### config.mk
export PLATFORM = asap7
export DESIGN_NAME = gnr_attractor_detector_flat
export DESIGN_NICKNAME = d
export VERILOG_FILES = /design/src/rtl/gnr_attractor_detector_if.sv /design/src/rtl/gnr_attractor_detector.sv /design/src/flat_wrapper.sv
export SDC_FILE = /design/constraint.sdc
export NUM_CORES = 1
export LEC_CHECK = 0
export BUFFER_PORTS_ARGS = -buffer_cell BUFx2_ASAP7_75t_R
export CORE_MARGIN = 1.5
export CORE_UTILIZATION = 60
export CORNER = BC
export DETAILED_ROUTE_END_ITERATION = 12
export PLACE_DENSITY = 0.85
export SYNTH_ARGS = -nofsm -noshare
export SYNTH_HDL_FRONTEND = slang
export SYNTH_SLANG_ARGS = --single-unit
### constraint.sdc
# times in ps, capacitances in fF
create_clock -name clk -period 970 [get_ports clk]
set_input_delay 194 -clock clk [delete_from_list [all_inputs] [get_ports clk]]
set_output_delay 194 -clock clk [all_outputs]
set_load 0.5 [all_outputs]
### src/rtl/gnr_attractor_detector_if.sv
// Host and node-array signals of the GRN attractor detector.
// The master side is the host plus node array; the slave side is the detector.
interface gnr_attractor_detector_if #(
    parameter int N  = 8,
    parameter int CW = 32
);
    logic          start;
    logic [N-1:0]  init_vec;
    logic [CW-1:0] max_steps;
    logic [N-1:0]  s0_vec;
    logic [N-1:0]  s1_vec;
    logic          reset_nos;
    logic [N-1:0]  init_state;
    logic          start_s0;
    logic          start_s1;
    logic          busy;
    logic          done;
    logic          timeout;
    logic [N-1:0]  attractor;
    logic [CW-1:0] steps;
    logic [CW-1:0] period;

    modport master (
        output start, init_vec, max_steps, s0_vec, s1_vec,
        input  reset_nos, init_state, start_s0, start_s1,
               busy, done, timeout, attractor, steps, period
    );

    modport slave (
        input  start, init_vec, max_steps, s0_vec, s1_vec,
        output reset_nos, init_state, start_s0, start_s1,
               busy, done, timeout, attractor, steps, period
    );
endinterface

### src/rtl/gnr_attractor_detector.sv
// Run controller for the GRN simulator: Floyd cycle detection from a seed,
// then attractor period measurement. All outputs are registered.
//
// state  | meaning
// IDLE   | waiting for start, results held
// LOAD   | reset_nos pulse, nodes load the seed
// STEP   | dual strobe, hare and tortoise advance
// CHECK  | compare s0/s1 on even step counts, check step bound
// PSTEP  | hare-only strobe while measuring the period
// PCHECK | compare hare to captured attractor, check period bound
// DONE   | one-cycle done pulse
module gnr_attractor_detector #(
    parameter int N  = 8,
    parameter int CW = 32
) (
    input logic                     clk,
    input logic                     rst_n,
    gnr_attractor_detector_if.slave bus
);

    typedef enum logic [2:0] {
        IDLE, LOAD, STEP, CHECK, PSTEP, PCHECK, DONE
    } state_t;

    state_t        state, state_nxt;
    logic [N-1:0]  seed_q, attr_q;
    logic [CW-1:0] max_q, steps_q, period_q;
    logic          timeout_q;
    logic          reset_nos_d, start_s0_d, start_s1_d, busy_d, done_d;
    logic          reset_nos_q, start_s0_q, start_s1_q, busy_q, done_q;
    logic          hit, step_to, cyc_hit, per_to;

    // Tortoise lags at ceil(k/2) steps, so only even k can be a true meet.
    assign hit     = (state == CHECK) && !steps_q[0] && (bus.s0_vec == bus.s1_vec);
    assign step_to = (state == CHECK) && !hit && (steps_q >= max_q);
    assign cyc_hit = (state == PCHECK) && (bus.s1_vec == attr_q);
    assign per_to  = (state == PCHECK) && !cyc_hit && (period_q >= max_q);

    always_ff @(posedge clk) begin
        if (!rst_n) state <= IDLE;
        else        state <= state_nxt;
    end

    always_comb begin
        state_nxt = state;
        case (state)
            IDLE:    if (bus.start) state_nxt = LOAD;
            LOAD:    state_nxt = STEP;
            STEP:    state_nxt = CHECK;
            CHECK:   state_nxt = hit ? PSTEP : (step_to ? DONE : STEP);
            PSTEP:   state_nxt = PCHECK;
            PCHECK:  state_nxt = (cyc_hit || per_to) ? DONE : PSTEP;
            DONE:    state_nxt = IDLE;
            default: state_nxt = IDLE;
        endcase
    end

    // Decoded from the next state so the registered strobes line up with it.
    always_comb begin
        reset_nos_d = (state_nxt == LOAD);
        start_s0_d  = (state_nxt == STEP);
        start_s1_d  = (state_nxt == STEP) || (state_nxt == PSTEP);
        busy_d      = (state_nxt != IDLE);
        done_d      = (state_nxt == DONE);
    end

    always_ff @(posedge clk) begin
        if (!rst_n) begin
            reset_nos_q <= 1'b0;
            start_s0_q  <= 1'b0;
            start_s1_q  <= 1'b0;
            busy_q      <= 1'b0;
            done_q      <= 1'b0;
        end else begin
            reset_nos_q <= reset_nos_d;
            start_s0_q  <= start_s0_d;
            start_s1_q  <= start_s1_d;
            busy_q      <= busy_d;
            done_q      <= done_d;
        end
    end

    always_ff @(posedge clk) begin
        if (!rst_n) begin
            seed_q    <= '0;
            max_q     <= '0;
            steps_q   <= '0;
            period_q  <= '0;
            attr_q    <= '0;
            timeout_q <= 1'b0;
        end else begin
            if (state == IDLE && bus.start) begin
                seed_q    <= bus.init_vec;
                max_q     <= bus.max_steps;
                steps_q   <= '0;
                period_q  <= '0;
                timeout_q <= 1'b0;
            end
            if (state_nxt == STEP)  steps_q  <= steps_q + CW'(1);
            if (state_nxt == PSTEP) period_q <= period_q + CW'(1);
            if (hit)                attr_q   <= bus.s0_vec;
            if (step_to)            timeout_q <= 1'b1;
            if (per_to) begin
                timeout_q <= 1'b1;
                period_q  <= '0;
            end
        end
    end

    assign bus.reset_nos  = reset_nos_q;
    assign bus.init_state = seed_q;
    assign bus.start_s0   = start_s0_q;
    assign bus.start_s1   = start_s1_q;
    assign bus.busy       = busy_q;
    assign bus.done       = done_q;
    assign bus.timeout    = timeout_q;
    assign bus.attractor  = attr_q;
    assign bus.steps      = steps_q;
    assign bus.period     = period_q;

endmodule

### src/flat_wrapper.sv
// flat-port wrapper written by rule: the top's interface ports become plain ports
module gnr_attractor_detector_flat 
#(
    parameter int N  = 8,
    parameter int CW = 32
)
  (clk, rst_n, bus_start, bus_init_vec, bus_max_steps, bus_s0_vec, bus_s1_vec, bus_reset_nos, bus_init_state, bus_start_s0, bus_start_s1, bus_busy, bus_done, bus_timeout, bus_attractor, bus_steps, bus_period);
  gnr_attractor_detector_if #(.N(N), .CW(CW)) bus_i ();
  input logic clk;
  input logic rst_n;
  input wire logic [$bits(bus_i.start)-1:0] bus_start;
  input wire logic [$bits(bus_i.init_vec)-1:0] bus_init_vec;
  input wire logic [$bits(bus_i.max_steps)-1:0] bus_max_steps;
  input wire logic [$bits(bus_i.s0_vec)-1:0] bus_s0_vec;
  input wire logic [$bits(bus_i.s1_vec)-1:0] bus_s1_vec;
  output wire logic [$bits(bus_i.reset_nos)-1:0] bus_reset_nos;
  output wire logic [$bits(bus_i.init_state)-1:0] bus_init_state;
  output wire logic [$bits(bus_i.start_s0)-1:0] bus_start_s0;
  output wire logic [$bits(bus_i.start_s1)-1:0] bus_start_s1;
  output wire logic [$bits(bus_i.busy)-1:0] bus_busy;
  output wire logic [$bits(bus_i.done)-1:0] bus_done;
  output wire logic [$bits(bus_i.timeout)-1:0] bus_timeout;
  output wire logic [$bits(bus_i.attractor)-1:0] bus_attractor;
  output wire logic [$bits(bus_i.steps)-1:0] bus_steps;
  output wire logic [$bits(bus_i.period)-1:0] bus_period;
  assign bus_i.start = bus_start;
  assign bus_i.init_vec = bus_init_vec;
  assign bus_i.max_steps = bus_max_steps;
  assign bus_i.s0_vec = bus_s0_vec;
  assign bus_i.s1_vec = bus_s1_vec;
  assign bus_reset_nos = bus_i.reset_nos;
  assign bus_init_state = bus_i.init_state;
  assign bus_start_s0 = bus_i.start_s0;
  assign bus_start_s1 = bus_i.start_s1;
  assign bus_busy = bus_i.busy;
  assign bus_done = bus_i.done;
  assign bus_timeout = bus_i.timeout;
  assign bus_attractor = bus_i.attractor;
  assign bus_steps = bus_i.steps;
  assign bus_period = bus_i.period;
  gnr_attractor_detector #(.N(N), .CW(CW)) u_core (.clk(clk), .rst_n(rst_n), .bus(bus_i));
endmodule
==> results of run 1 <==
synthesized netlist by cell type:
library cell    n  area (um2)
INVx1         139        6.08
DFFHQNx1      121        35.3
OA211x2        69        8.05
BUFx2          59        4.30
OR2x2          48        4.20
AND5x1         44        5.13
AND4x1         42        4.29
AND2x2         41        3.59
NOR2x1         41        3.59
XNOR2x2        35        5.61
AO221x1        28        4.08
NAND2x1        28        2.45
AND3x1         25        2.19
AO211x2        23        5.37
OA21x2         22        2.25
AO21x1         21        1.84
OR3x1          21        1.84
AO22x1         19        2.49
AOI22x1        16        2.33
AO32x1         13        1.52
OR4x1          10        1.02
OA22x2          9        1.31
OR5x1           9        1.05
AOI21x1         6       0.700
AOI211x1        5       0.875
OAI22x1         5       0.729
XOR2x2          5       0.802
OAI21x1         4       0.467
AO222x2         3       0.525
MAJx2           3       0.394
OA31x2          2       0.437
BUFx3           1      0.0875
OA222x2         1       0.175
OR3x2           1       0.102
XNOR2x1         1       0.175
per-stage QoR:
stage | hold slack, ps | worst slack, ps
CTS | 49.7 | 406
detailed placement | 49.7 | 340
finish | 49.9 | 395
global route | 50.4 | 385
floorplan | 45.7 | 527
global placement | 49.1 | 339
where the power goes:
| group | internal [mW] | switching [mW] |
|---|---|---|
| registers | 0.198 | 0.00998 |
| logic | 0.0437 | 0.0408 |
| clock network | 0.142 | 0.0794 |
layout make-up:
cell class / count / area share
clock buffer: 27 / 0.0384
timing repair buffer: 148 / 0.0847
inverter: 139 / 0.0467
multi-input combinational: 600 / 0.534
sequential: 121 / 0.271
clock inverter: 4 / 0.00224
tap: 100 / 0.0224
cell families (layout without fill, tap and decap cells):
family                   Yosys count  in the layout  share of synthesized area
AND/OR/NAND/NOR                  310            310                      0.255
XOR/XNOR                          41             41                     0.0572
adder cells (fa/ha/maj)            3              3                    0.00341
buffers and inverters            199            318                     0.0908
flip-flops                       121            121                      0.306
AO/OA/AOI/OAI                    246            246                      0.287
layer usage:
metal	share of wire	track usage
M7	0	0
M4	0.14	0.0355
M5	0.043	0.0346
M6	0	0
M2	0.38	0.285
M3	0.44	0.203
worst paths after layout:
kind,from,endpoint,slack [ps],cells past startpoint
max,bus_s1_vec[5],u_core.bus.period[3]$_SDFFE_PP0P_,395,9
min,u_core.bus.period[0]$_SDFFE_PP0P_,u_core.bus.period[0]$_SDFFE_PP0P_,50,1
min reg2reg,u_core.bus.period[0]$_SDFFE_PP0P_,u_core.bus.period[0]$_SDFFE_PP0P_,50,1
max reg2reg,u_core.max_q[7]$_SDFFE_PN0P_,u_core.bus.period[3]$_SDFFE_PP0P_,467,9
state kept, by name, summed over array words and instances (netlist names):
name and cells:
u_core.bus.attractor 8, u_core.bus.busy 1, u_core.bus.done 1, u_core.bus.init_state 8, u_core.bus.period 32, u_core.bus.reset_nos 1, u_core.bus.start_s0 1, u_core.bus.start_s1 1
u_core.bus.steps 32, u_core.bus.timeout 1, u_core.max_q 32, u_core.state 3
worst reg2reg max path: cells and delay by family (launching register included):
kind                      cells  stage delay [ps]
xor gates and xnor gates      1               30
and+or+nand+nor               1               90
DFF                           1               55
AOI/OAI and AO/OA             7              324
==> flow_summary.yaml, run 1 <==
outcome:
  status: "completed"
grt:
  grtUsageTotal: 0.114
  grt_pass1_vias: 8361
  grt_overflow: 0
  grt_pass1_wl_mm: 4.26
  grt_start_max_net_pins: 89
place:
  dp_hpwl_mm: 2.01
  dpl_cell_area_um2: 125
  place_inst: 1108
  io_buffer_count: 144
  gp_congestion: 0.572
setup_path:
  startpoint_type: "primary input"
  arrival_ps: 630
  crit_type: "in2reg"
  crit_top_cell: "AND3x1"
  path_buf_inv: 1
  crit_chain: "BUFx2 > XNOR2x2 > AND4x1 > AND3x1 > NAND2x1 > AOI21x1 > AND3x1 > AOI211x1 > AO32x1"
  crit_slowest_cell: "AOI211x1"
  crit_path_end_kind: "register"
  cp_max_fo: 37
  critPathTopFamily: "compound AO/OA/AOI/OAI gates"
  worstPathRequired_ps: 1024
  slowest_delay_ps: 135
timing:
  finalHoldViolations: 0
  fin_worst_skew_ps: 3.66
  post-route-period-util: 0.593
  rsz0062_at_grt: "false"
  max_freq_ghz: 1.74
  slew_violations: 0
  fin_crit_ps: 575
  relSlewSlack: 0.260
  final-setup-viol-count: 0
  tightest_slew_ps: 237
  totalNegativeSetupSlack_ps: 0
clocking:
  ctsHoldBuffers: 0
  cts_sinks: 121
  cts_tree: "built"
  clockBufferDepth: 2
  clk_pin_slew_ps: 11
  cts_buffers: 17
  cts_setup_buffers: 0
  post_cts_resized: 0
  clk_latency_ps: 62
  root_buffer: "BUFx4"
  htree_levels: 4
die:
  core.rowCount: 50
  core_um2: 187
  die_height_um: 16.9
  initial_core_util: 0.618
  die_area_um2: 284
  die_w_um: 16.9
  num_io_pins: 145
route:
  wire_per_inst_um: 2.39
  via_per_inst: 8.37
  drt_first_pass_iters: 4
  wl_m2_mm: 1.03
  wirelength_mm: 2.72
  vias: 9537
  ant_nets: 0
  drt_iter0_drc: 425
  m3_length_mm: 1.20
  routed-wl-m4_um: 368
  drc: 0
finish:
  diodes: 0
  fill_cells: 987
  instances_no_fill: 1139
  design_area_um2: 130
  final_core_utilization: 0.697
  nets: 1086
  area_delta_synth_final_pct: 12.9
  layout_common_cells: "BUFx2, INVx1, DFFHQNx1"
  final_common_cell: "BUFx2"
  multi_input_area_um2: 69.6
  drive_gt1_frac: 0.424
  seq_area_um2: 35.3
power:
  p_per_area_mw_per_mm2: 3950
  p_leak_nw: 85.7
  vdd_drop_max_mv: 1.30
  total_power_mw: 0.514
synthesis:
  synth.ff_latch_count: 121
  ys_warn_count: 1
  synth_nets: 979
  postSynthCellCount: 920
  syn_avg_cell_area_um2: 0.125
  syn_area_um2: 115
  ys_types: 35
  ys_seq_area_frac: 0.306
job:
  cap_violations: 0
hold_path:
  hold_path_class: "reg2reg"
(Power assumes the default switching activity.)
==> run 2: changes to the inputs <==
--- a/config.mk
+++ b/config.mk
@@ -7,10 +7,10 @@
 export LEC_CHECK = 0
 export BUFFER_PORTS_ARGS = -buffer_cell BUFx2_ASAP7_75t_R
 export CORE_MARGIN = 1.5
-export CORE_UTILIZATION = 60
+export CORE_UTILIZATION = 58
 export CORNER = BC
 export DETAILED_ROUTE_END_ITERATION = 12
-export PLACE_DENSITY = 0.85
+export PLACE_DENSITY = 0.83
 export SYNTH_ARGS = -nofsm -noshare
 export SYNTH_HDL_FRONTEND = slang
 export SYNTH_SLANG_ARGS = --single-unit
==> constraint.sdc (replaced) <==
# times in ps, capacitances in fF
create_clock -name clk -period 580 [get_ports clk]
set_input_delay 116 -clock clk [delete_from_list [all_inputs] [get_ports clk]]
set_output_delay 116 -clock clk [all_outputs]
set_load 0.5 [all_outputs]
==> run 2 against run 1 <==
- sequential share of layout area is 0.29 points lower
- global-route usage is 0.34 points lower
- cell area is 1.1% higher
- worst setup slack worse by 200 ps
- critical path depth stayed put
- critical path type is now reg2reg
==> flow_summary.yaml, run 2 (same netlist as run 1, synthesis figures left out) <==
die:
  die_w_um: 17.1
  initial_core_util: 0.596
  core.rowCount: 51
  core_um2: 193
  num_io_pins: 145
  die_area_um2: 292
  die_height_um: 17.1
clocking:
  cts_tree: "built"
  cts_sinks: 121
  cts_setup_buffers: 0
  post_cts_resized: 0
  clk_pin_slew_ps: 12
  cts_buffers: 17
  root_buffer: "BUFx4"
  htree_levels: 4
  ctsHoldBuffers: 0
  clockBufferDepth: 2
  clk_latency_ps: 63
timing:
  max_freq_ghz: 2.60
  rsz0062_at_grt: "false"
  totalNegativeSetupSlack_ps: 0
  fin_worst_skew_ps: 4.53
  slew_violations: 0
  relSlewSlack: 0.575
  tightest_slew_ps: 136
  final-setup-viol-count: 0
  finalHoldViolations: 0
  post-route-period-util: 0.663
  fin_crit_ps: 385
setup_path:
  regToRegSetupSlack_ps: 195
  reg2reg_to: "u_core.bus.period[4]$_SDFFE_PP0P_"
  worstPathRequired_ps: 632
  crit_path_end_kind: "register"
  timing.rr.start: "u_core.max_q[7]$_SDFFE_PN0P_"
  arrival_ps: 437
  worst_r2r_path_depth: 9
  startpoint_type: "register"
  crit_type: "reg2reg"
  cp_max_fo: 32
route:
  m3_length_mm: 1.25
  ant_nets: 0
  drt_first_pass_iters: 4
  via_per_inst: 8.32
  wire_per_inst_um: 2.41
  wl_m2_mm: 1.07
  wirelength_mm: 2.76
  routed-wl-m4_um: 340
  drc: 0
  drt_iter0_drc: 412
  vias: 9524
power:
  p_leak_nw: 87.2
  p_int_mw: 0.700
  p_per_area_mw_per_mm2: 7120
  p_comb_frac: 0.149
  p_seq_frac: 0.372
  vdd_drop_max_mv: 2.73
  p_sw_frac: 0.252
  p_switching_mw: 0.236
  total_power_mw: 0.937
  p_clk_frac: 0.480
finish:
  nets: 1089
  area_delta_synth_final_pct: 14.1
  final_common_cell: "BUFx2"
  instances_no_fill: 1145
  diodes: 0
  layout_common_cells: "BUFx2, INVx1, DFFHQNx1"
  drive_gt1_frac: 0.427
  fill_cells: 976
place:
  io_buffer_count: 144
  gp_congestion: 0.569
  dp_hpwl_mm: 2.03
  place_inst: 1113
job:
  cap_violations: 0
outcome:
  status: "completed"
grt:
  grt_pass1_wl_mm: 4.31
  grt_overflow: 0
  grt_start_max_net_pins: 68
  grt_pass1_vias: 8279
  grtUsageTotal: 0.111
hold_path:
  hold_path_class: "reg2reg"
  hp-start: "u_core.bus.period[0]$_SDFFE_PP0P_"
  hold_path_depth: 1
  min_to: "u_core.bus.period[0]$_SDFFE_PP0P_"
-- run 2: power by group through the flow --
stage | logic, mW | registers (mW) | clock network, mW
after floorplan | 0.122 | 0.352 | 0
after global placement | 0.137 | 0.357 | 0
after detailed placement | 0.138 | 0.357 | 0
after CTS | 0.139 | 0.348 | 0.450
after global routing | 0.145 | 0.349 | 0.461
final | 0.139 | 0.348 | 0.449
-- run 2: stage by stage --
stage | hold WS, ps | setup slack, ps | util | area, um2
global placement | 48.8 | 155 | 0.647 | 125
global route | 51.8 | 187 | 0.680 | 132
finish | 50.8 | 195 | 0.680 | 132
floorplan | 45.7 | 215 | - | 115
CTS | 50.5 | 202 | 0.680 | 132
detailed placement | 49.0 | 154 | 0.647 | 125
-- run 2: worst max-delay path, stage by stage, from the launching register on --
cell and delay [ps]:
DFFHQNx1 55, XNOR2x2 29, OA211x2 27, OA211x2 26, AO221x1 24, AO21x1 19, AOI21x1 23, OA21x2 51
AND3x1 68, AO221x1 40
-- run 2: area by class of cell --
cell class	instances	area (um2)	area share
Tap cell	102	2.97	0.0226
Clock buffer	24	5.82	0.0442
Clock inverter	8	0.729	0.00554
Sequential cell	121	35.3	0.268
Multi-Input combinational cell	600	69.6	0.529
Timing Repair Buffer	151	11.1	0.0845
Inverter	139	6.08	0.0462
-- run 2: layer usage --
layer  track usage  vias up  share of wire
M7               0        -              0
M5          0.0315        0          0.035
M2           0.282     5073           0.39
M3           0.199      737           0.45
M4          0.0303      123           0.12
M6               0        0              0
M1               -     3591              -
-- run 2: how the worst max path moves through the flow --
stage / start / to / slack (ps) / depth (start not counted)
after CTS: u_core.max_q[31]$_SDFFE_PN0P_ / u_core.bus.period[4]$_SDFFE_PP0P_ / 202 / 9
final: u_core.max_q[7]$_SDFFE_PN0P_ / u_core.bus.period[4]$_SDFFE_PP0P_ / 195 / 9
after global routing: u_core.max_q[7]$_SDFFE_PN0P_ / u_core.bus.period[4]$_SDFFE_PP0P_ / 187 / 9
after floorplan: bus_s0_vec[1] / u_core.bus.period[25]$_SDFFE_PP0P_ / 215 / 11
after detailed placement: bus_s1_vec[6] / u_core.bus.period[4]$_SDFFE_PP0P_ / 154 / 10
after global placement: bus_s1_vec[6] / u_core.bus.period[4]$_SDFFE_PP0P_ / 155 / 10
==> run 3: changes to the inputs <==
--- a/config.mk
+++ b/config.mk
@@ -7,10 +7,10 @@
 export LEC_CHECK = 0
 export BUFFER_PORTS_ARGS = -buffer_cell BUFx2_ASAP7_75t_R
 export CORE_MARGIN = 1.5
-export CORE_UTILIZATION = 58
+export CORE_UTILIZATION = 52
 export CORNER = BC
 export DETAILED_ROUTE_END_ITERATION = 12
-export PLACE_DENSITY = 0.83
+export PLACE_DENSITY = 0.78
 export SYNTH_ARGS = -nofsm -noshare
 export SYNTH_HDL_FRONTEND = slang
 export SYNTH_SLANG_ARGS = --single-unit
==> constraint.sdc (replaced) <==
# times in ps, capacitances in fF
create_clock -name clk -period 350 [get_ports clk]
set_input_delay 70 -clock clk [delete_from_list [all_inputs] [get_ports clk]]
set_output_delay 70 -clock clk [all_outputs]
set_load 0.5 [all_outputs]
==> run 3 against run 2 <==
- sequential cell count did not move
- global-route usage fell by 0.58 points
- maximum frequency rose by 14%
- largest power group unchanged
- first-iteration DRC count rose by 13%
- clock power rose by 43%
- via count rose by 1.9%
- worst hold slack got worse by 26 ps
- clock skew rose by 2.2 ps
- count of clock-buffer cells in the layout rose by 1
- sequential share of layout area fell by 0.37 points
==> flow_summary.yaml, run 3 (same netlist as run 1, synthesis figures left out) <==
die:
  die_w_um: 17.9
  die_area_um2: 320
  initial_core_util: 0.533
  num_io_pins: 145
  core.rowCount: 54
  die_height_um: 17.9
  core_um2: 217
job:
  cap_violations: 0
power:
  p_clk_frac: 0.439
  p_per_area_mw_per_mm2: 10900
  p_int_mw: 1.09
  p_comb_frac: 0.170
  p_seq_frac: 0.391
  p_sw_frac: 0.254
  p_leak_nw: 89.8
  vdd_drop_max_mv: 3.69
  total_power_mw: 1.46
  p_switching_mw: 0.371
clocking:
  ctsHoldBuffers: 0
  clk_pin_slew_ps: 13
  cts_tree: "built"
  cts_setup_buffers: 0
  clk_latency_ps: 64
  cts_buffers: 17
  cts_sinks: 121
  htree_levels: 4
  clockBufferDepth: 2
  post_cts_resized: 0
  root_buffer: "BUFx4"
place:
  place_inst: 1147
  io_buffer_count: 144
  dpl_cell_area_um2: 128
  gp_congestion: 0.576
  place_ws_ps: 20.1
  dp_hpwl_mm: 2.13
grt:
  grt_overflow: 0
  grt_start_max_net_pins: 59
  grt_pass1_wl_mm: 4.38
  grtUsageTotal: 0.105
  grt_pass1_vias: 8429
route:
  highest_layer: "M5"
  wire_per_inst_um: 2.45
  vias: 9702
  via_per_inst: 8.25
  ant_nets: 0
  drc: 0
  drt_iter0_drc: 464
  wl_m2_mm: 1.14
  m3_length_mm: 1.25
  routed-wl-m4_um: 372
  drt_first_pass_iters: 4
  wirelength_mm: 2.89
timing:
  post-route-period-util: 0.964
  rsz0062_at_grt: "false"
  hold_ws_ps: 25.2
  finalHoldViolations: 0
  worst_slack_ps: 12.7
  tightest_slew_ps: 105
  max_freq_ghz: 2.96
  slew_violations: 0
  fin_crit_ps: 337
  final-setup-viol-count: 0
  relSlewSlack: 0.671
  totalNegativeSetupSlack_ps: 0
  fin_worst_skew_ps: 6.72
setup_path:
  critPathTopFamily: "compound AO/OA/AOI/OAI gates"
  startpoint_type: "register"
  worstPathRequired_ps: 404
  arrival_ps: 391
  crit_chain: "XNOR2x2 > OA211x2 > OA211x2 > AO221x1 > AO21x1 > AOI21x1 > AND3x1 > BUFx3 > AND5x1 > AO221x1"
  path_buf_inv: 1
  crit_slowest_cell: "DFFHQNx1"
  crit_type: "reg2reg"
  crit_path_end_kind: "register"
  cp_max_fo: 35
  slowest_delay_ps: 49
finish:
  final_core_utilization: 0.616
  instances_no_fill: 1176
  design_area_um2: 133
  final_common_cell: "BUFx2"
  nets: 1117
  diodes: 0
  layout_common_cells: "BUFx2, INVx1, DFFHQNx1"
  drive_gt1_frac: 0.440
  area_delta_synth_final_pct: 15.7
outcome:
  status: "completed"
hold_path:
  hold_path_class: "in2reg"
## run 3: cell count changes in the layout (fill, tap and decap cells not counted)
cell	delta
BUFx6f	+6
INVx3	+1
BUFx2	+1
INVx5	-5
BUFx12	-1
BUFx4f	+3
BUFx3	+22
BUFx24	-2
## run 3: routing by layer
metal	global-route usage	vias up
M4	0.0354	121
M2	0.264	5170
M7	0	-
M5	0.0314	0
M3	0.185	767
M1	-	3644
M6	0	0
## run 3: layout make-up
type                    count  area (um2)
clock buffers              25        5.13
inverters                 139        6.08
clock inverters             4       0.292
multi-input cells         600        69.6
fillers                  1139        83.1
flip-flops and latches    121        35.3
repair buffers            179        13.9
well taps                 108        3.15
## run 3: worst paths after layout
path	from	to	slack, ps	cells after the start
max	u_core.bus.period[7]$_SDFFE_PP0P_	u_core.bus.period[14]$_SDFFE_PP0P_	13	10
min reg2reg	u_core.bus.period[0]$_SDFFE_PP0P_	u_core.bus.period[0]$_SDFFE_PP0P_	50	1
max reg2reg	u_core.bus.period[7]$_SDFFE_PP0P_	u_core.bus.period[14]$_SDFFE_PP0P_	13	10
min	bus_max_steps[5]	u_core.max_q[5]$_SDFFE_PN0P_	25	2
## run 3: worst register-to-register path, stage by stage (launching register included)
cell and delay (ps):
DFFHQNx1 49, XNOR2x2 30, OA211x2 27, OA211x2 26, AO221x1 24, AO21x1 18
AOI21x1 22, AND3x1 30, BUFx3 32, AND5x1 53, AO221x1 16
## run 3: power groups by stage
stage	sequential (mW)	combinational [mW]	clock, mW
final	0.571	0.249	0.640
after floorplan	0.583	0.202	0
after detailed placement	0.586	0.246	0
after CTS	0.571	0.247	0.642
after global routing	0.572	0.258	0.658
after global placement	0.585	0.245	0
